### src/rtl/xbar_sched.sv
// Purpose : round-robin scheduler sharing one xbar among NREQ requesters over a toggle handshake.
// Latency : grant -> rsp_valid = 1 issue + xbar delay + 2 sync + 1 capture cycles.
// Backpressure: one job in flight; RESP holds rsp_* until rsp_ready, no grants while busy.
// Optional watchdog: define XBAR_SCHED_TIMEOUT_EN to bound WAIT at TIMEOUT cycles (rsp_err=1).
module xbar_sched #(
  parameter  int NREQ    = 4,
  parameter  int TIMEOUT = 1024,
  parameter  int QW      = 32,
  parameter  int XH      = 4,
  parameter  int XW      = 4,
  localparam int IW      = (NREQ > 1) ? $clog2(NREQ) : 1
) (
  input  logic                             clk,
  input  logic                             rst,
  input  logic [NREQ-1:0]                  req_valid,
  output logic [NREQ-1:0]                  req_ready,
  input  logic [NREQ-1:0][XH-1:0][QW-1:0]  req_vec,
  output logic                             rsp_valid,
  input  logic                             rsp_ready,
  output logic [IW-1:0]                    rsp_id,
  output logic [XW-1:0][QW-1:0]            rsp_vec,
  output logic                             rsp_err,
  output logic [XH-1:0][QW-1:0]            xb_vec_o,
  input  logic [XW-1:0][QW-1:0]            xb_vec_i,
  output logic                             xb_valid_tg,
  input  logic                             xb_ready_tg,
  output logic                             busy
);

  // Elaboration-time guard on parameters that would break the rr arithmetic or the counter.
  if (NREQ < 2 || TIMEOUT < 1 || TIMEOUT > 65536) begin : g_bad_params
    $error("xbar_sched: need NREQ >= 2 and 1 <= TIMEOUT <= 65536");
  end

  typedef enum logic [1:0] {
    S_IDLE = 2'd0,
    S_WAIT = 2'd1,
    S_RESP = 2'd2
  } state_t;

  state_t                    r_state;
  logic [IW-1:0]             r_rr;
  logic                      r_sync1;
  logic                      r_rdy_s;
  logic                      r_valid_tg;
  logic [XH-1:0][QW-1:0]     r_xb_vec;
  logic [IW-1:0]             r_rsp_id;
  logic [XW-1:0][QW-1:0]     r_rsp_vec;
  logic                      r_rsp_valid;
  logic                      r_busy;
`ifdef XBAR_SCHED_TIMEOUT_EN
  logic                      r_rsp_err;
  logic [15:0]               r_cnt;
`endif

  logic                      w_quiet;
  logic                      w_gnt_any;
  logic [IW-1:0]             w_gnt_idx;
  logic [IW-1:0]             w_cand;
  logic                      w_fire;
  logic [IW-1:0]             w_rr_next;

  // The xbar has no job outstanding when its completion toggle has caught up with ours.
  assign w_quiet = (r_rdy_s == r_valid_tg);

  // Round-robin search: first valid requester at or after the pointer, wrapping.
  always_comb begin
    w_gnt_any = 1'b0;
    w_gnt_idx = '0;
    w_cand    = '0;
    for (int k = 0; k < NREQ; k++) begin
      w_cand = IW'((int'(r_rr) + k) % NREQ);
      if (!w_gnt_any && req_valid[w_cand]) begin
        w_gnt_any = 1'b1;
        w_gnt_idx = w_cand;
      end
    end
  end

  // A grant needs an idle FSM, a requester and a quiescent xbar (blocks stale completions).
  assign w_fire    = (r_state == S_IDLE) && w_gnt_any && w_quiet && !rst;
  assign w_rr_next = (w_gnt_idx == IW'(NREQ - 1)) ? '0 : (w_gnt_idx + IW'(1));

  // One-hot accept strobe, high only in the grant cycle.
  always_comb begin
    req_ready = '0;
    for (int k = 0; k < NREQ; k++) begin
      req_ready[k] = w_fire && (w_gnt_idx == IW'(k));
    end
  end

  // Two-flop synchroniser for the asynchronous completion toggle.
  always_ff @(posedge clk) begin
    if (rst) begin
      r_sync1 <= 1'b0;
      r_rdy_s <= 1'b0;
    end else begin
      r_sync1 <= xb_ready_tg;
      r_rdy_s <= r_sync1;
    end
  end

  // Scheduler FSM with registered outputs: IDLE grants, WAIT tracks the xbar, RESP holds result.
  always_ff @(posedge clk) begin
    if (rst) begin
      r_state     <= S_IDLE;
      r_rr        <= '0;
      r_valid_tg  <= 1'b0;
      r_xb_vec    <= '0;
      r_rsp_id    <= '0;
      r_rsp_vec   <= '0;
      r_rsp_valid <= 1'b0;
      r_busy      <= 1'b0;
`ifdef XBAR_SCHED_TIMEOUT_EN
      r_rsp_err   <= 1'b0;
      r_cnt       <= '0;
`endif
    end else begin
      case (r_state)
        S_IDLE: begin
          if (w_fire) begin
            r_xb_vec   <= req_vec[w_gnt_idx];
            r_rsp_id   <= w_gnt_idx;
            r_valid_tg <= ~r_valid_tg;
            r_rr       <= w_rr_next;
            r_busy     <= 1'b1;
            r_state    <= S_WAIT;
`ifdef XBAR_SCHED_TIMEOUT_EN
            r_cnt      <= '0;
`endif
          end
        end
        S_WAIT: begin
          if (r_rdy_s == r_valid_tg) begin
            r_rsp_vec   <= xb_vec_i;
            r_rsp_valid <= 1'b1;
            r_state     <= S_RESP;
`ifdef XBAR_SCHED_TIMEOUT_EN
            r_rsp_err   <= 1'b0;
          end else if (r_cnt == 16'(TIMEOUT - 1)) begin
            // Give up on the xbar; its late toggle is later absorbed by the IDLE gate.
            r_rsp_vec   <= '0;
            r_rsp_err   <= 1'b1;
            r_rsp_valid <= 1'b1;
            r_state     <= S_RESP;
          end else begin
            r_cnt       <= r_cnt + 16'd1;
`endif
          end
        end
        S_RESP: begin
          if (rsp_ready) begin
            r_rsp_valid <= 1'b0;
            r_busy      <= 1'b0;
            r_state     <= S_IDLE;
          end
        end
        default: begin
          r_state <= S_IDLE;
        end
      endcase
    end
  end

  assign xb_vec_o    = r_xb_vec;
  assign xb_valid_tg = r_valid_tg;
  assign rsp_valid   = r_rsp_valid;
  assign rsp_id      = r_rsp_id;
  assign rsp_vec     = r_rsp_vec;
  assign busy        = r_busy;
`ifdef XBAR_SCHED_TIMEOUT_EN
  assign rsp_err     = r_rsp_err;
`else
  assign rsp_err     = 1'b0;
`endif

endmodule

### config.mk
export PLATFORM = asap7
export DESIGN_NAME = xbar_sched
export DESIGN_NICKNAME = d
export VERILOG_FILES = /design/src/rtl/xbar_sched.sv
export SDC_FILE = /design/constraint.sdc
export NUM_CORES = 1
export LEC_CHECK = 0
export BUFFER_PORTS_ARGS = -buffer_cell BUFx2_ASAP7_75t_R
export CAP_MARGIN = 20
export CORE_AREA = 1 1 30.3 30.5
export CORNER = TC
export CTS_BUF_LIST = BUFx16f_ASAP7_75t_R
export CTS_CLUSTER_SIZE = 14
export DETAILED_ROUTE_END_ITERATION = 8
export DIE_AREA = 0 0 31.3 31.5
export GPL_TIMING_DRIVEN = 0
export PLACE_DENSITY = 0.51
export SETUP_SLACK_MARGIN = 30.0
export SLEW_MARGIN = 15
export SYNTH_ARGS = -nofsm -noshare
export SYNTH_HDL_FRONTEND = slang
export SYNTH_SLANG_ARGS = --single-unit
### constraint.sdc
# times in ps, capacitances in fF
create_clock -name clk -period 260 [get_ports clk]
set_input_delay 13 -clock clk [delete_from_list [all_inputs] [get_ports clk]]
set_output_delay 13 -clock clk [all_outputs]
set_load 2 [all_outputs]
### asap7_excerpts/config.mk
# Excerpt of asap7/config.mk
# A value set with ?= is a default, which the design's own settings replace.
export DONT_USE_CELLS          = *x1p*_ASAP7* *xp*_ASAP7*
export DONT_USE_CELLS          += SDF* ICG*
export IO_PLACER_H             ?= M4
export IO_PLACER_V             ?= M5
export PLACE_DENSITY ?= 0.60
export MIN_ROUTING_LAYER       ?= M2
export MIN_CLK_ROUTING_LAYER   ?= M4
export MAX_ROUTING_LAYER       ?= M7
### asap7_excerpts/tech.lef
# Excerpt of asap7/lef/asap7_tech_1x_201209.lef
LAYER M1
  TYPE ROUTING ;
  DIRECTION VERTICAL ;
  PITCH 0.036 ;
  WIDTH 0.018 ;
END M1
LAYER M2
  TYPE ROUTING ;
  DIRECTION HORIZONTAL ;
  WIDTH 0.018 ;
  PITCH 0.045 0.036 ;
END M2
LAYER M3
  TYPE ROUTING ;
  DIRECTION VERTICAL ;
  PITCH 0.036 ;
  WIDTH 0.018 ;
END M3
LAYER M4
  TYPE ROUTING ;
  DIRECTION HORIZONTAL ;
  PITCH 0.048 ;
  WIDTH 0.024 ;
END M4
LAYER M5
  TYPE ROUTING ;
  DIRECTION VERTICAL ;
  PITCH 0.048 ;
  WIDTH 0.024 ;
END M5
LAYER M6
  TYPE ROUTING ;
  DIRECTION HORIZONTAL ;
  PITCH 0.064 ;
  WIDTH 0.032 ;
END M6
LAYER M7
  TYPE ROUTING ;
  DIRECTION VERTICAL ;
  PITCH 0.064 ;
  WIDTH 0.032 ;
  TYPE ROUTING ;
  DIRECTION VERTICAL ;
END M7
# Excerpt of asap7/lef/asap7sc7p5t_28_R_1x_220121a.lef
SITE asap7sc7p5t
  CLASS CORE ;
  SIZE 0.054 BY 0.270 ;
END asap7sc7p5t
### asap7_excerpts/setRC.tcl
# Excerpt of asap7/setRC.tcl
# kohm/um and fF/um, for estimates until the routed wires are extracted.
set_layer_rc -layer M2 -resistance 4.62311E-02 -capacitance 1.84542E-01
set_layer_rc -layer M3 -resistance 3.63251E-02 -capacitance 1.53955E-01
set_layer_rc -layer M4 -resistance 2.03083E-02 -capacitance 1.89434E-01
set_layer_rc -layer M5 -resistance 1.93005E-02 -capacitance 1.71593E-01
set_layer_rc -layer M6 -resistance 1.18619E-02 -capacitance 1.76146E-01
set_layer_rc -layer M7 -resistance 1.25311E-02 -capacitance 1.47030E-01
set_wire_rc -signal -resistance 3.23151E-02 -capacitance 1.73323E-01
set_wire_rc -clock -resistance 5.13971E-02 -capacitance 1.44549E-01
### asap7_excerpts/cells.lib
/* Excerpt of the cell library that the flow read, with its values unchanged. Cells: for some kinds
   of gate, the type with the most total area after synthesis (run 1). It also covers part of the
   worst setup path after layout (run 1). Delay tables are given for some arcs of that path, cut to
   the rows and columns near its slews and loads. Where several tables fit an arc's edges, the
   slowest sets its delay; tables that set no delay on this path are left out. Further tables are
   examples, with their first few index points only. All files have the units and conditions of the
   first. Everything else is left out. */
/* asap7/lib/NLDM/asap7sc7p5t_AO_RVT_TT_nldm_211120.lib.gz */
library (asap7sc7p5t_AO_RVT_TT_nldm_211120) {
  delay_model : table_lookup;
  capacitive_load_unit (1,ff);
  leakage_power_unit : "1pW";
  time_unit : "1ps";
  voltage_unit : "1V";
  nom_temperature : 25;
  nom_voltage : 0.7;
  operating_conditions (PVT_0P7V_25C) {
    process : 1;
    temperature : 25;
    voltage : 0.7;
  }
  lu_table_template (delay_template_7x7_x1) {
    variable_1 : input_net_transition;
    variable_2 : total_output_net_capacitance;
  }
  cell (AOI221x1_ASAP7_75t_R) {
    area : 0.20412;
    pin (Y) {
      direction : output;
      function : "(!A1 * !B1 * !C) + (!A1 * !B2 * !C) + (!A2 * !B1 * !C) + (!A2 * !B2 * !C)";
      timing () {
        related_pin : "A1";
        timing_sense : negative_unate;
        timing_type : combinational;
        when : "(A2 * !B1 * !B2 * !C)";
        cell_fall (delay_template_7x7_x1) {
          index_1 ("5, 10");
          index_2 ("1.44, 2.88");
          values ( \
            "20.0516, 28.5053", \
            "21.5044, 30.0227" \
          );
        }
      }
    }
    pin (A1) {
      direction : input;
      capacitance : 0.882277;
      rise_capacitance : 0.86557;
      fall_capacitance : 0.882277;
    }
    pin (A2) {
      direction : input;
      capacitance : 0.835462;
      rise_capacitance : 0.826787;
      fall_capacitance : 0.835462;
    }
    pin (B1) {
      direction : input;
      capacitance : 0.88196;
      rise_capacitance : 0.869518;
      fall_capacitance : 0.88196;
    }
    pin (B2) {
      direction : input;
      capacitance : 0.841105;
      rise_capacitance : 0.8349;
      fall_capacitance : 0.841105;
    }
    pin (C) {
      direction : input;
      capacitance : 0.869254;
      rise_capacitance : 0.869254;
      fall_capacitance : 0.868518;
    }
  }
}
/* asap7/lib/NLDM/asap7sc7p5t_INVBUF_RVT_TT_nldm_220122.lib.gz */
library (asap7sc7p5t_INVBUF_RVT_TT_nldm_211120) {
  lu_table_template (delay_template_7x7_x1) {
    variable_1 : input_net_transition;
    variable_2 : total_output_net_capacitance;
  }
  cell (BUFx2_ASAP7_75t_R) {
    area : 0.0729;
    leakage_power () {
      value : 136.426;
    }
    pin (Y) {
      direction : output;
      function : "A";
    }
    pin (A) {
      direction : input;
      capacitance : 0.534279;
      rise_capacitance : 0.534279;
      fall_capacitance : 0.53423;
    }
  }
  cell (BUFx3_ASAP7_75t_R) {
    area : 0.08748;
    pin (Y) {
      direction : output;
      function : "A";
      timing () {
        related_pin : "A";
        timing_sense : positive_unate;
        timing_type : combinational;
        cell_fall (delay_template_7x7_x1) {
          index_1 ("10, 20, 40");
          index_2 ("1.44, 2.88, 5.76, 11.52");
          values ( \
            "18.3329, 20.5664, 24.3236, 30.9962", \
            "22.0225, 24.2364, 27.9728, 34.4761", \
            "28.2286, 30.5576, 34.4179, 41.1153" \
          );
        }
      }
    }
    pin (A) {
      direction : input;
      capacitance : 0.62959;
      rise_capacitance : 0.62959;
      fall_capacitance : 0.629566;
    }
  }
}
/* asap7/lib/NLDM/asap7sc7p5t_OA_RVT_TT_nldm_211120.lib.gz */
library (asap7sc7p5t_OA_RVT_TT_nldm_211120) {
  lu_table_template (delay_template_7x7_x1) {
    variable_1 : input_net_transition;
    variable_2 : total_output_net_capacitance;
  }
  power_lut_template (power_template_7x7_x1) {
    variable_1 : input_transition_time;
    variable_2 : total_output_net_capacitance;
  }
  cell (OA211x2_ASAP7_75t_R) {
    area : 0.11664;
    leakage_power () {
      value : 158.446;
    }
    pin (Y) {
      direction : output;
      function : "(A1 * B * C) + (A2 * B * C)";
      timing () {
        related_pin : "A1";
        timing_sense : positive_unate;
        timing_type : combinational;
        cell_fall (delay_template_7x7_x1) {
          index_1 ("5, 10, 20");
          index_2 ("1.44, 2.88");
          values ( \
            "31.6938, 35.6554", \
            "32.9037, 36.8356", \
            "35.2463, 39.199" \
          );
        }
      }
      internal_power () {
        related_pin : "C";
        when : "(!A1 * A2 * B)";
        rise_power (power_template_7x7_x1) {
          index_1 ("5, 10, 20");
          index_2 ("1.44, 2.88");
          values ( \
            "0.182451, 0.188444", \
            "0.18054, 0.186668", \
            "0.179179, 0.184837" \
          );
        }
      }
    }
    pin (A1) {
      direction : input;
      capacitance : 0.488092;
      rise_capacitance : 0.483123;
      fall_capacitance : 0.488092;
    }
    pin (A2) {
      direction : input;
      capacitance : 0.516908;
      rise_capacitance : 0.516651;
      fall_capacitance : 0.516908;
    }
    pin (B) {
      direction : input;
      capacitance : 0.393812;
      rise_capacitance : 0.393812;
      fall_capacitance : 0.387549;
    }
    pin (C) {
      direction : input;
      capacitance : 0.404454;
      rise_capacitance : 0.404454;
      fall_capacitance : 0.395856;
    }
  }
}
/* asap7/lib/NLDM/asap7sc7p5t_SEQ_RVT_TT_nldm_220123.lib */
library (asap7sc7p5t_SEQ_RVT_TT_nldm_220123) {
  lu_table_template (delay_template_7x7) {
    variable_1 : input_net_transition;
    variable_2 : total_output_net_capacitance;
  }
  power_lut_template (passive_power_template_7x1) {
    variable_1 : input_transition_time;
  }
  cell (DFFHQNx1_ASAP7_75t_R) {
    area : 0.2916;
    leakage_power () {
      value : 229.737;
    }
    pin (QN) {
      direction : output;
      function : "IQN";
      timing () {
        related_pin : "CLK";
        timing_sense : non_unate;
        timing_type : rising_edge;
        cell_rise (delay_template_7x7) {
          index_1 ("5, 10, 20, 40");
          index_2 ("2.88, 5.76, 11.52");
          values ( \
            "59.6949, 73.0025, 96.6372", \
            "61.4278, 74.7336, 98.3684", \
            "64.6866, 77.9935, 101.628", \
            "70.0953, 83.3979, 107.046" \
          );
        }
      }
    }
    pin (CLK) {
      direction : input;
      capacitance : 0.474736;
      rise_capacitance : 0.474467;
      fall_capacitance : 0.474736;
      internal_power () {
        when : "(!D * !QN)";
        fall_power (passive_power_template_7x1) {
          index_1 ("5, 10");
          values ( \
            "0.573837, 0.570405" \
          );
        }
      }
    }
    pin (D) {
      direction : input;
      capacitance : 0.558822;
      rise_capacitance : 0.558822;
      fall_capacitance : 0.555706;
    }
    ff (IQN,IQNN) {
      clocked_on : "CLK";
      next_state : "!D";
    }
  }
}
== Yosys cells after proc, flatten, opt, wreduce, memory -nomap -nowiden ==
Index checks and enable logic that the tools add are counted.
Word-level totals
  register bits: 267
Operators by class
  equality and inequality tests: 9
  add/sub/neg operators: 4
  bitwise operators: 1
  reduce and logical (&&, ||, !) cells: 23
  muxes and demuxes: 28
  order comparisons: 5
Operators by type and width (count)
  $bmux 128 s2: 1
  $mux 128: 1
  $mux 2: 8
  $lt 2x3->1 const B: 5
  $mux 1: 11
  $logic_and 1x1->1: 10
  $reduce_and 3->1: 3
  $bmux 1 s2: 4
  $eq 2x2->1 const B: 3
  $ne 2x2->1 const B: 3
  $pmux 2 s3: 1
  $add 2x1->2 const B: 2
  $add 2x2->2 const B: 2
  $eq 2x1->1 const B: 2
  $logic_not 1->1: 4
  $logic_not 2->1: 2
  $pmux 1 s2: 2
  $reduce_and 2->1: 2
  $reduce_bool 2->1: 2
  $eq 1x1->1: 1
  $not 1->1: 1

== Longest topological paths before layout ==
Gate-level depths: netlist (run 1).
  depth in word-level cells: 17
  gate-level depth with buffers: 9
  gate-level depth less buffers: 5

== Least setup slack after synthesis (run 1) ==
Ideal clock, no wire load.
  path type: register to register
  start: register r_rr[1]
  end: register r_xb_vec (netlist bit xb_vec_o[100])
  setup time: 20.4 ps
  data arrival time: 265.3 ps
  stages on the path, launching flop included: 9
  period minus slack after synthesis: 285.7 ps
  setup slack: -25.7 ps
  path buffers: 3
  cell sequence: DFFHQNx1 -> INVx1 -> AO21x1 -> OA21x2 -> BUFx6f -> AND3x1 -> BUFx3 -> BUFx2 -> AO221x1
Between the ends
  word-level cells in the longest chain between the ends: 16
  elaborated cells between the ends (all ways): 31
RTL lines
  start, declared: RTL line 42  | logic [IW-1:0] r_rr;
  start signal, assigned: RTL line 125  | r_rr <= w_rr_next;
  branches (longest 16 deep; another with $add 2x1->2)
  end signal, assigned: RTL line 122  | r_xb_vec <= req_vec[w_gnt_idx];
  end, declared: RTL line 46  | logic [XH-1:0][QW-1:0] r_xb_vec;
Parallel ways; which one is timed is not known. The select of a mux whose other input is x is not followed.
A chain may end at the register's enable or synchronous reset.

== Worst setup path after layout (run 1) ==
  start: register r_rr[0]
  end: register r_xb_vec (netlist bit xb_vec_o[104])
The elaborated chain is that of the path after synthesis.

== Use of the excerpt's cells after synthesis (run 1) ==
Instances and area
  DFFHQNx1: count 267, area of all instances 77.857 sq um
  OA211x2: count 449, area of all instances 52.371 sq um
  BUFx2: count 180, area of all instances 13.122 sq um
  BUFx3: count 30, area of all instances 2.624 sq um
  AOI221x1: count 1, area of all instances 0.204 sq um
  other types (28): count 917, area of all instances 81.735 sq um
  all cells: count 1844, area of all instances 227.915 sq um

== Worst setup path after layout (run 1), arc by arc ==
Loads are pin plus wire capacitance. Wire resistance can move a delay away from a plain table lookup.
Launch
  path type: register to register
  clock arrival at the launching flip-flop: 76.6 ps
Arc by arc
  DFFHQNx1: timing arc CLK to QN, edges rise to rise, wire delay to the input 0.0 ps, slew at the input 12.5 ps, fanout 5, load capacitance 3.99 fF, arc delay 67.2 ps, output arrival 143.9 ps
  BUFx3: timing arc A to Y, edges rise to rise, wire delay to the input 0.4 ps, slew at the input 47.6 ps, fanout 1, load capacitance 0.79 fF, arc delay 25.8 ps, output arrival 170.1 ps
  BUFx3: timing arc A to Y, edges rise to rise, wire delay to the input 0.1 ps, slew at the input 8.4 ps, fanout 1, load capacitance 1.00 fF, arc delay 15.8 ps, output arrival 186.0 ps
  AOI221x1: timing arc A1 to Y, edges rise to fall, wire delay to the input 0.1 ps, slew at the input 7.5 ps, fanout 2, load capacitance 1.68 fF, arc delay 22.1 ps, output arrival 208.2 ps
  BUFx3: timing arc A to Y, edges fall to fall, wire delay to the input 0.2 ps, slew at the input 35.2 ps, fanout 3, load capacitance 6.81 fF, arc delay 33.8 ps, output arrival 242.2 ps
  BUFx12f: timing arc A to Y, edges fall to fall, wire delay to the input 0.5 ps, slew at the input 21.2 ps, fanout 7, load capacitance 14.52 fF, arc delay 23.2 ps, output arrival 265.8 ps
  BUFx3: timing arc A to Y, edges fall to fall, wire delay to the input 6.1 ps, slew at the input 24.4 ps, fanout 1, load capacitance 2.43 fF, arc delay 24.8 ps, output arrival 296.7 ps
  BUFx12f: timing arc A to Y, edges fall to fall, wire delay to the input 0.2 ps, slew at the input 10.7 ps, fanout 5, load capacitance 3.34 fF, arc delay 17.3 ps, output arrival 314.2 ps
  OA211x2: timing arc A1 to Y, edges fall to fall, wire delay to the input 0.4 ps, slew at the input 7.0 ps, fanout 1, load capacitance 0.90 fF, arc delay 30.7 ps, output arrival 345.3 ps
  AO21x1: timing arc B to Y, edges fall to fall, wire delay to the input 0.1 ps, slew at the input 13.5 ps, fanout 1, load capacitance 1.15 fF, arc delay 24.7 ps, output arrival 370.1 ps
  AO222x2: timing arc A2 to Y, edges fall to fall, wire delay to the input 0.2 ps, slew at the input 13.0 ps, fanout 1, load capacitance 0.64 fF, arc delay 43.1 ps, output arrival 413.4 ps
At the end point
  data arrival time: 413.4 ps
  data required time: 327.9 ps
  setup slack: -85.5 ps

==> flow_summary.ini, run 1 <==
[floorplan]
chipHeight_um = 31.5
io_pins = 914
start_util = 0.267
rows = 108
core-area_um2 = 853
dieArea_um2 = 986
die_x_um = 31.3

[finish]
final_nets = 4341
final_cell_mix = BUFx2, OA211x2, INVx1, DFFHQNx1, AO21x1
final.fill_count = 4362
finish.utilization = 0.479
drive_above_1_share = 0.756
multiInputGateArea_um2 = 127
final_common_cell = BUFx2
area_growth_syn_to_layout_pct = 79.4
n_antenna_cell = 0
final_cell_area_um2 = 409
instances_no_fill = 3966
seq_area_um2 = 77.9

[pwr]
pwr-share-clk = 0.112
vdd_drop_max_v = 0.00712
p_int_mw = 6.30
p_comb_frac = 0.618
swShare = 0.364
power_density_nw_per_um2 = 24200
p_leak_nw = 421
p_total_mw = 9.91
switchingPower_mw = 3.61
p_seq_frac = 0.270

[sta]
timing.setup.tns_ps = -14377
fmax_ghz = 2.89
setup_viol = 264
hold_viol = 0
setup_slack_ps = -85.5
hold_slack_ps = 3.62
report.final.slew_viol_count = 0
fin_crit_sh = 1.33
finalCriticalPeriod_ps = 346
worstMarginPinSlew_ps = 84.4
rsz0062_at_grt = true
fin_skew_ps = 6.87
relSlewSlack = 0.736

[routing]
routed_wl_um = 12200
viasPerCell = 7.23
drc = 0
dr_wl_m4_um = 1710
drtAntennaViolNets = 0
routed-wl-m3_um = 5570
via_count = 28700
wl_m2_um = 4130
drt_iter0_drc = 664
firstDrtPassIters = 7
wl_per_cell_um = 3.07

[synth]
ys_ff_latch = 267
synth_fp_nets = 2492
synth_cell_types = 33
avgSynthCellArea_um2 = 0.124
yosysWarnings = 1
synth-seq-area-share = 0.342
syn_area_um2 = 228
synthCells = 1844

[clock_network]
clockBufferDepth = 3
clock_latency_ps = 77
clk_pin_slew_ps = 13
cts_root_buf = BUFx16f
cts-htree-levels = 1
cts.sinks = 267
cts_tree = built
cts_made_buffers = 23

[critical_path]
crit_path_cell_trace = BUFx3 > BUFx3 > AOI221x1 > BUFx3 > BUFx12f > BUFx3 > BUFx12f > OA211x2 > AO21x1 > AO222x2
crit_path_max_incr_delay_ps = 67
cp.arrival_ps = 413
cp-start-kind = register
end_kind = register
crit_top_cell = BUFx3
criticalPathCategory = reg2reg
crit_buf_inv = 6
cp.required_ps = 328
path_max_fanout = 7
crit_slowest_cell = DFFHQNx1
crit_family = buffers and inverters

[global_routing]
overflow = 0
grt_pass1_wl_um = 16300
grt_max_degree = 15
track_usage = 0.137
grt_pass1_vias = 25600

[flow_run]
maxCapViolations = 0

[placed_design]
placed_cell_area_um2 = 314
hpwl_um = 9320
dp_cells = 3026
pre_cts_slack_ps = -72.4
portBuffers = 911
gp_congestion = 0.629

[outcome]
status = finished, violations left
violations = setup timing

[worst_hold_path]
hold_path_class = in2reg
worst paths after layout:
| path | start | to | slack [ps] | cells after the start |
|---|---|---|---|---|
| max reg2reg | r_rr[0] | xb_vec_o[104] | -86 | 10 |
| max | r_rr[0] | xb_vec_o[104] | -86 | 10 |
| min reg2reg | r_sync1 | r_rdy_s | 49 | 1 |
| min | req_vec[293] | xb_vec_o[37] | 4 | 4 |
worst register-to-register path, delay by kind of cell, from the launching register on:
| kind | cells | stage delay, ps |
|---|---|---|
| buffers and inverters | 6 | 148 |
| AO/OA/AOI/OAI | 4 | 121 |
| flip-flops | 1 | 67 |
cells by family (layout without fill, tap and decap cells):
group           after synthesis  count (layout)  share of synthesized area
compound gates              788             788                      0.411
xor+xnor                      4               4                    0.00281
buf+inv                     499            2350                      0.133
flops                       267             267                      0.342
other cells                   1               1                   0.000192
simple gates                285             285                      0.112
registers in the layout, indices dropped and copies added, names as in the netlist:
register / cells
r_rdy_s: 1
r_state: 2
r_sync1: 1
rsp_id: 2
rsp_vec: 128
xb_valid_tg: 1
r_rr: 2
busy: 1
rsp_valid: 1
xb_vec_o: 128
Yosys cell counts, drive strengths merged:
cell type,instances,area (µm²)
OA21,7,0.714
OR2,1,0.0875
AO22,1,0.131
AO221,66,9.62
AND5,3,0.525
DFFHQN,267,77.9
OR4,1,0.102
TIELO,1,0.0437
NOR2,66,5.77
OAI21,2,0.233
OA211,449,52.4
BUF,229,18.5
AO32,65,7.58
AO222,24,4.20
AND3,6,0.525
INV,270,11.8
OA222,39,6.82
NAND2,134,11.9
AOI221,1,0.204
XNOR2,3,0.481
OR3,3,0.262
OR5,1,0.117
AO21,133,11.6
AND2,70,6.12
AOI21,1,0.117
XOR2,1,0.160
power groups by stage:
stage | clock, mW | sequential [mW] | combinational, mW
final | 1.11 | 2.68 | 6.12
after global routing | 1.15 | 2.71 | 6.34
after CTS | 1.12 | 2.68 | 5.51
after detailed placement | 0 | 2.72 | 4.85
after global placement | 0 | 2.71 | 4.83
after floorplan | 0 | 2.67 | 3.52
repair_timing:
action                                  CTS  global route
hold endpoints to repair                260           143
setup buffers                            42            29
hold buffers                            625           168
endpoints found under the setup margin  268           267
cloned                                   23            26
pin swaps                                17            53
gates resized for setup                 179           182
area by class of cell:
cell class	count	share of cell area
Timing Repair Buffer	1824	0.357
Inverter	270	0.0290
Buffer	229	0.0753
Tap cell	271	0.0193
Multi-Input combinational cell	1077	0.310
Tie cell	1	0.000107
Clock inverter	4	0.00136
Clock buffer	23	0.0180
Sequential cell	267	0.190
metal layers:
layer / track usage / up-vias
M6: 0 / 0
M5: 0.0528 / 10
M1: - / 10400
M7: 0 / -
M2: 0.288 / 15200
M4: 0.0627 / 566
M3: 0.270 / 2490
No activity file was read; power rests on OpenSTA's default activity.
==> run 2: changes to the inputs <==
--- a/config.mk
+++ b/config.mk
@@ -14,7 +14,7 @@
 export DETAILED_ROUTE_END_ITERATION = 8
 export DIE_AREA = 0 0 31.3 31.5
 export GPL_TIMING_DRIVEN = 0
-export PLACE_DENSITY = 0.51
+export PLACE_DENSITY = 0.61
 export SETUP_SLACK_MARGIN = 30.0
 export SLEW_MARGIN = 15
 export SYNTH_ARGS = -nofsm -noshare
==> run 2 against run 1 <==
- hold slack got worse by 1.2 ps
- count of clock-buffer cells in the layout did not move
- wire length fell by 0.12%
- combinational power fell by 14%
- fmax fell by 0.28%
- first-iteration DRC count rose by 1.2%
- cell count fell by 0.61%
- the flow still finishes with violations (setup timing)
- total power fell by 8.4%
- sequential share of layout area rose by 0.91 points
- core utilization fell by 2.2 points
- sequential cell count did not move
- sequential power barely moved
==> flow_summary.ini, run 2 (same netlist as run 1, synthesis figures left out) <==
[pwr]
p_leak_nw = 374
vdd_drop_max_v = 0.00750
power_density_nw_per_um2 = 23300

[clock_network]
clock_latency_ps = 75
cts_tree = built
clockBufferDepth = 3
cts.sinks = 267
clk_pin_slew_ps = 14
cts_made_buffers = 23
cts-htree-levels = 1
cts_root_buf = BUFx16f

[finish]
area_growth_syn_to_layout_pct = 71.2
final_cell_area_um2 = 390
final_common_cell = BUFx2
final_cell_mix = BUFx2, OA211x2, INVx1, DFFHQNx1, AO21x1
final.fill_count = 4112
drive_above_1_share = 0.754
n_antenna_cell = 0
final_nets = 4318

[outcome]
violations = setup timing
status = finished, violations left

[routing]
viasPerCell = 7.27
drc = 0
routed_wl_um = 12200
firstDrtPassIters = 4
via_count = 28700
drtAntennaViolNets = 0
wl_per_cell_um = 3.08
drt_iter0_drc = 672

[sta]
finalCriticalPeriod_ps = 347
fin_skew_ps = 5.85
relSlewSlack = 0.773
fin_crit_sh = 1.33
hold_viol = 0
setup_viol = 256
worstMarginPinSlew_ps = 72.7
report.final.slew_viol_count = 0
setup_slack_ps = -86.5
fmax_ghz = 2.89
rsz0062_at_grt = true

[floorplan]
core-area_um2 = 853
dieArea_um2 = 986
io_pins = 914
chipHeight_um = 31.5
rows = 108
start_util = 0.267
die_x_um = 31.3

[global_routing]
overflow = 0
grt_max_degree = 15
grt_pass1_wl_um = 16000
track_usage = 0.135
grt_pass1_vias = 24700

[critical_path]
end_kind = register
path_max_fanout = 10
cp-start-kind = register
crit_slowest_cell = DFFHQNx1
crit_path_cell_trace = BUFx3 > AOI221x1 > BUFx3 > BUFx2 > BUFx2 > OA211x2 > AO21x1 > AO222x2
crit_buf_inv = 4
crit_path_max_incr_delay_ps = 73
cp.arrival_ps = 417
cp.required_ps = 331
crit_family = compound AO/OA/AOI/OAI gates
criticalPathCategory = reg2reg

[flow_run]
maxCapViolations = 0

[placed_design]
portBuffers = 911
gp_congestion = 0.622
placed_cell_area_um2 = 314
hpwl_um = 9210
pre_cts_slack_ps = -82.7

[worst_hold_path]
hold_path_class = in2reg
run 2: cell count changes in the layout (fill, tap and decap cells not counted), moves of 4 or more:
| cell | delta |
|---|---|
| BUFx3 | +4 |
| BUFx6f | -21 |
| BUFx12f | -80 |
| BUFx2 | +77 |
run 2: power by group:
| part | switching (mW) | internal (mW) |
|---|---|---|
| combinational | 2.54 | 2.74 |
| sequential | 0.420 | 2.26 |
| clock | 0.496 | 0.615 |
| total | 3.46 | 5.62 |
run 2: path summary, 6_finish.rpt:
| check | from | endpoint | slack (ps) | cells after the start |
|---|---|---|---|---|
| worst max-delay path | r_rr[0] | xb_vec_o[23] | -87 | 8 |
| worst min-delay path | req_vec[363] | xb_vec_o[107] | 2 | 4 |
| worst max register to register | r_rr[0] | xb_vec_o[23] | -87 | 8 |
| worst min register to register | r_sync1 | r_rdy_s | 49 | 1 |
run 2: area by class of cell:
cell class                 instances  area, µm²  share of cell area
timing repair buffer            1801        133               0.340
multi-input combinational       1077        126               0.324
sequential                       267       77.9               0.200
buffer                           229       25.4              0.0651
inverter                         270       11.9              0.0304
tap                              271       7.90              0.0203
clock buffer                      23       7.38              0.0189
clock inverter                     3      0.539             0.00138
tie                                1     0.0437            0.000112
run 2: repair_timing:
| item | 4_1_cts | 5_1_grt |
|---|---|---|
| setup buffers | 30 | 2 |
| endpoints found under the setup margin | 268 | 268 |
| cloned | 0 | 2 |
| endpoints found under the hold margin | 260 | 196 |
| gates resized for setup | 58 | 38 |
| pin swaps | 10 | 8 |
| hold buffers | 618 | 238 |
run 2: metal layers:
metal	vias to the layer above	routed length (µm)	global-route usage
M7	-	2	0
M6	2	3	0
M5	20	768	0.0519
M4	582	1880	0.0634
M3	2822	5590	0.266
M2	14800	3920	0.282
M1	10400	-	-
run 2: worst min-delay path, cell delays in order:
cell,delay [ps]
BUFx2,15
AND2x2,18
AO32x1,24
AO221x1,26
run 2: metrics by stage:
stage               hold slack (ps)  utilization  power [mW]  setup TNS [ps]  instances
global route                 -0.336        0.457        9.35          -16392       3942
floorplan                      19.0            -        6.19           -2513       1844
finish                         2.39        0.457        9.08          -12501       3942
global placement               36.0        0.367        7.57          -12532       3026
detailed placement             36.2        0.367        7.57          -12613       3026
CTS                           -23.6        0.435        8.94          -13935       3700
==> run 3: changes to the inputs <==
--- a/config.mk
+++ b/config.mk
@@ -14,8 +14,9 @@
 export DETAILED_ROUTE_END_ITERATION = 8
 export DIE_AREA = 0 0 31.3 31.5
 export GPL_TIMING_DRIVEN = 0
-export PLACE_DENSITY = 0.61
+export PLACE_DENSITY = 0.53
 export SETUP_SLACK_MARGIN = 30.0
+export SKIP_LAST_GASP = 1
 export SLEW_MARGIN = 15
 export SYNTH_ARGS = -nofsm -noshare
 export SYNTH_HDL_FRONTEND = slang
==> run 3 against run 2 <==
- the flow still finishes with violations (setup timing)
- combinational power decreased by 0.8%
- count of clock-buffer cells in the layout is the same
- hold slack improved by 0.19 ps
- sequential power barely moved
- global-route usage is essentially flat
- critical endpoint is now req_ready[2]
- fmax up 0.70%
- final area about the same
==> flow_summary.ini, run 3 (same netlist as run 1, synthesis figures left out) <==
[outcome]
status = finished, violations left
violations = setup timing

[routing]
drt_iter0_drc = 752
drc = 0
drtAntennaViolNets = 0
viasPerCell = 7.23
via_count = 28500
firstDrtPassIters = 5
wl_per_cell_um = 3.02
routed_wl_um = 11900

[critical_path]
cp.arrival_ps = 331
crit_start = r_rr[1]
end_kind = output pin
crit_path_max_incr_delay_ps = 70
crit_path_cell_trace = OAI21x1 > AO221x1 > BUFx6f > OA21x2 > BUFx6f > BUFx12f > BUFx12f > AND3x1 > BUFx3
cp-start-kind = register
path_max_fanout = 5
crit_slowest_cell = DFFHQNx1
reg2reg_from = r_rr[1]
criticalPathCategory = reg2out
cp.required_ps = 247

[pwr]
p_leak_nw = 373
vdd_drop_max_v = 0.00904
p_total_mw = 9.05
power_density_nw_per_um2 = 23200

[sta]
hold_slack_ps = 2.58
setup_slack_ps = -84.1
hold_viol = 0
fmax_ghz = 2.91
worstMarginPinSlew_ps = 76.3
report.final.slew_viol_count = 0
relSlewSlack = 0.762
fin_skew_ps = 8.43
finalCriticalPeriod_ps = 344
setup_viol = 260
rsz0062_at_grt = true
fin_crit_sh = 1.32

[finish]
final_nets = 4323
area_growth_syn_to_layout_pct = 71.3
final_common_cell = BUFx2
instances_no_fill = 3947
drive_above_1_share = 0.755
final_cell_area_um2 = 391
n_antenna_cell = 0
final.fill_count = 4227
final_cell_mix = BUFx2, OA211x2, INVx1, DFFHQNx1, AO21x1

[global_routing]
track_usage = 0.135
grt_pass1_vias = 25600
grt_max_degree = 15
overflow = 0
grt_pass1_wl_um = 16100

[clock_network]
clock_latency_ps = 78
cts_root_buf = BUFx16f
cts-htree-levels = 1
clk_pin_slew_ps = 14
cts_made_buffers = 23
clockBufferDepth = 3
cts.sinks = 267
cts_tree = built

[placed_design]
gp_congestion = 0.624
portBuffers = 911
placed_cell_area_um2 = 314
hpwl_um = 9330
dp_cells = 3026
pre_cts_slack_ps = -68.5

[worst_hold_path]
hold_path_class = in2reg
min_from = req_vec[469]

[floorplan]
die_x_um = 31.3
core-area_um2 = 853
dieArea_um2 = 986
start_util = 0.267
chipHeight_um = 31.5
io_pins = 914
rows = 108

[flow_run]
maxCapViolations = 0
-- run 3: worst paths after layout --
| check | end | slack, ps | cells past startpoint |
|---|---|---|---|
| worst max-delay path | req_ready[2] | -84 | 9 |
| worst min-delay path | xb_vec_o[85] | 3 | 4 |
| worst max register to register | xb_vec_o[10] | -81 | 10 |
| worst min register to register | r_rdy_s | 49 | 1 |
-- run 3: cell type report --
type,instances,area [µm²],area share
Buffer,229,25.6,0.0656
Clock buffer,23,7.38,0.0189
Clock inverter,3,0.831,0.00213
Inverter,270,11.9,0.0304
Multi-Input combinational cell,1077,126,0.324
Sequential cell,267,77.9,0.199
Tap cell,271,7.90,0.0202
Tie cell,1,0.0437,0.000112
Timing Repair Buffer,1806,133,0.340
-- run 3: power by group --
part | switching [mW] | internal (mW) | total [mW]
logic | 2.50 | 2.74 | 5.24
clock network | 0.507 | 0.619 | 1.13
registers | 0.417 | 2.26 | 2.68
total | 3.43 | 5.62 | 9.05
-- run 3: critical path, delay by kind of cell (launching register included) --
family / cells / cell delay (ps)
buffers and inverters: 5 / 93
flip-flops: 1 / 70
AO/OA/AOI/OAI: 3 / 69
AND/OR/NAND/NOR: 1 / 15
-- run 3: what timing repair did --
action                                  CTS  global route
setup buffers                            27             0
hold endpoints to repair                260           210
cloned                                    4             1
gates resized for setup                  75            12
pin swaps                                10             1
hold buffers                            617           246
endpoints found under the setup margin  268           268
-- run 3: metrics by stage --
step	util	setup TNS, ps
after floorplan	-	-2513
after global placement	0.367	-10748
after detailed placement	0.367	-11353
after CTS	0.436	-13792
after global routing	0.458	-17022
final	0.458	-13170
-- run 3: layer usage --
| metal | track usage | wire [µm] | up-vias |
|---|---|---|---|
| M1 | - | - | 10400 |
| M5 | 0.0515 | 775 | 18 |
| M6 | 0 | 1 | 0 |
| M3 | 0.269 | 5500 | 2622 |
| M7 | 0 | 0 | - |
| M2 | 0.276 | 3890 | 14900 |
| M4 | 0.0655 | 1750 | 604 |
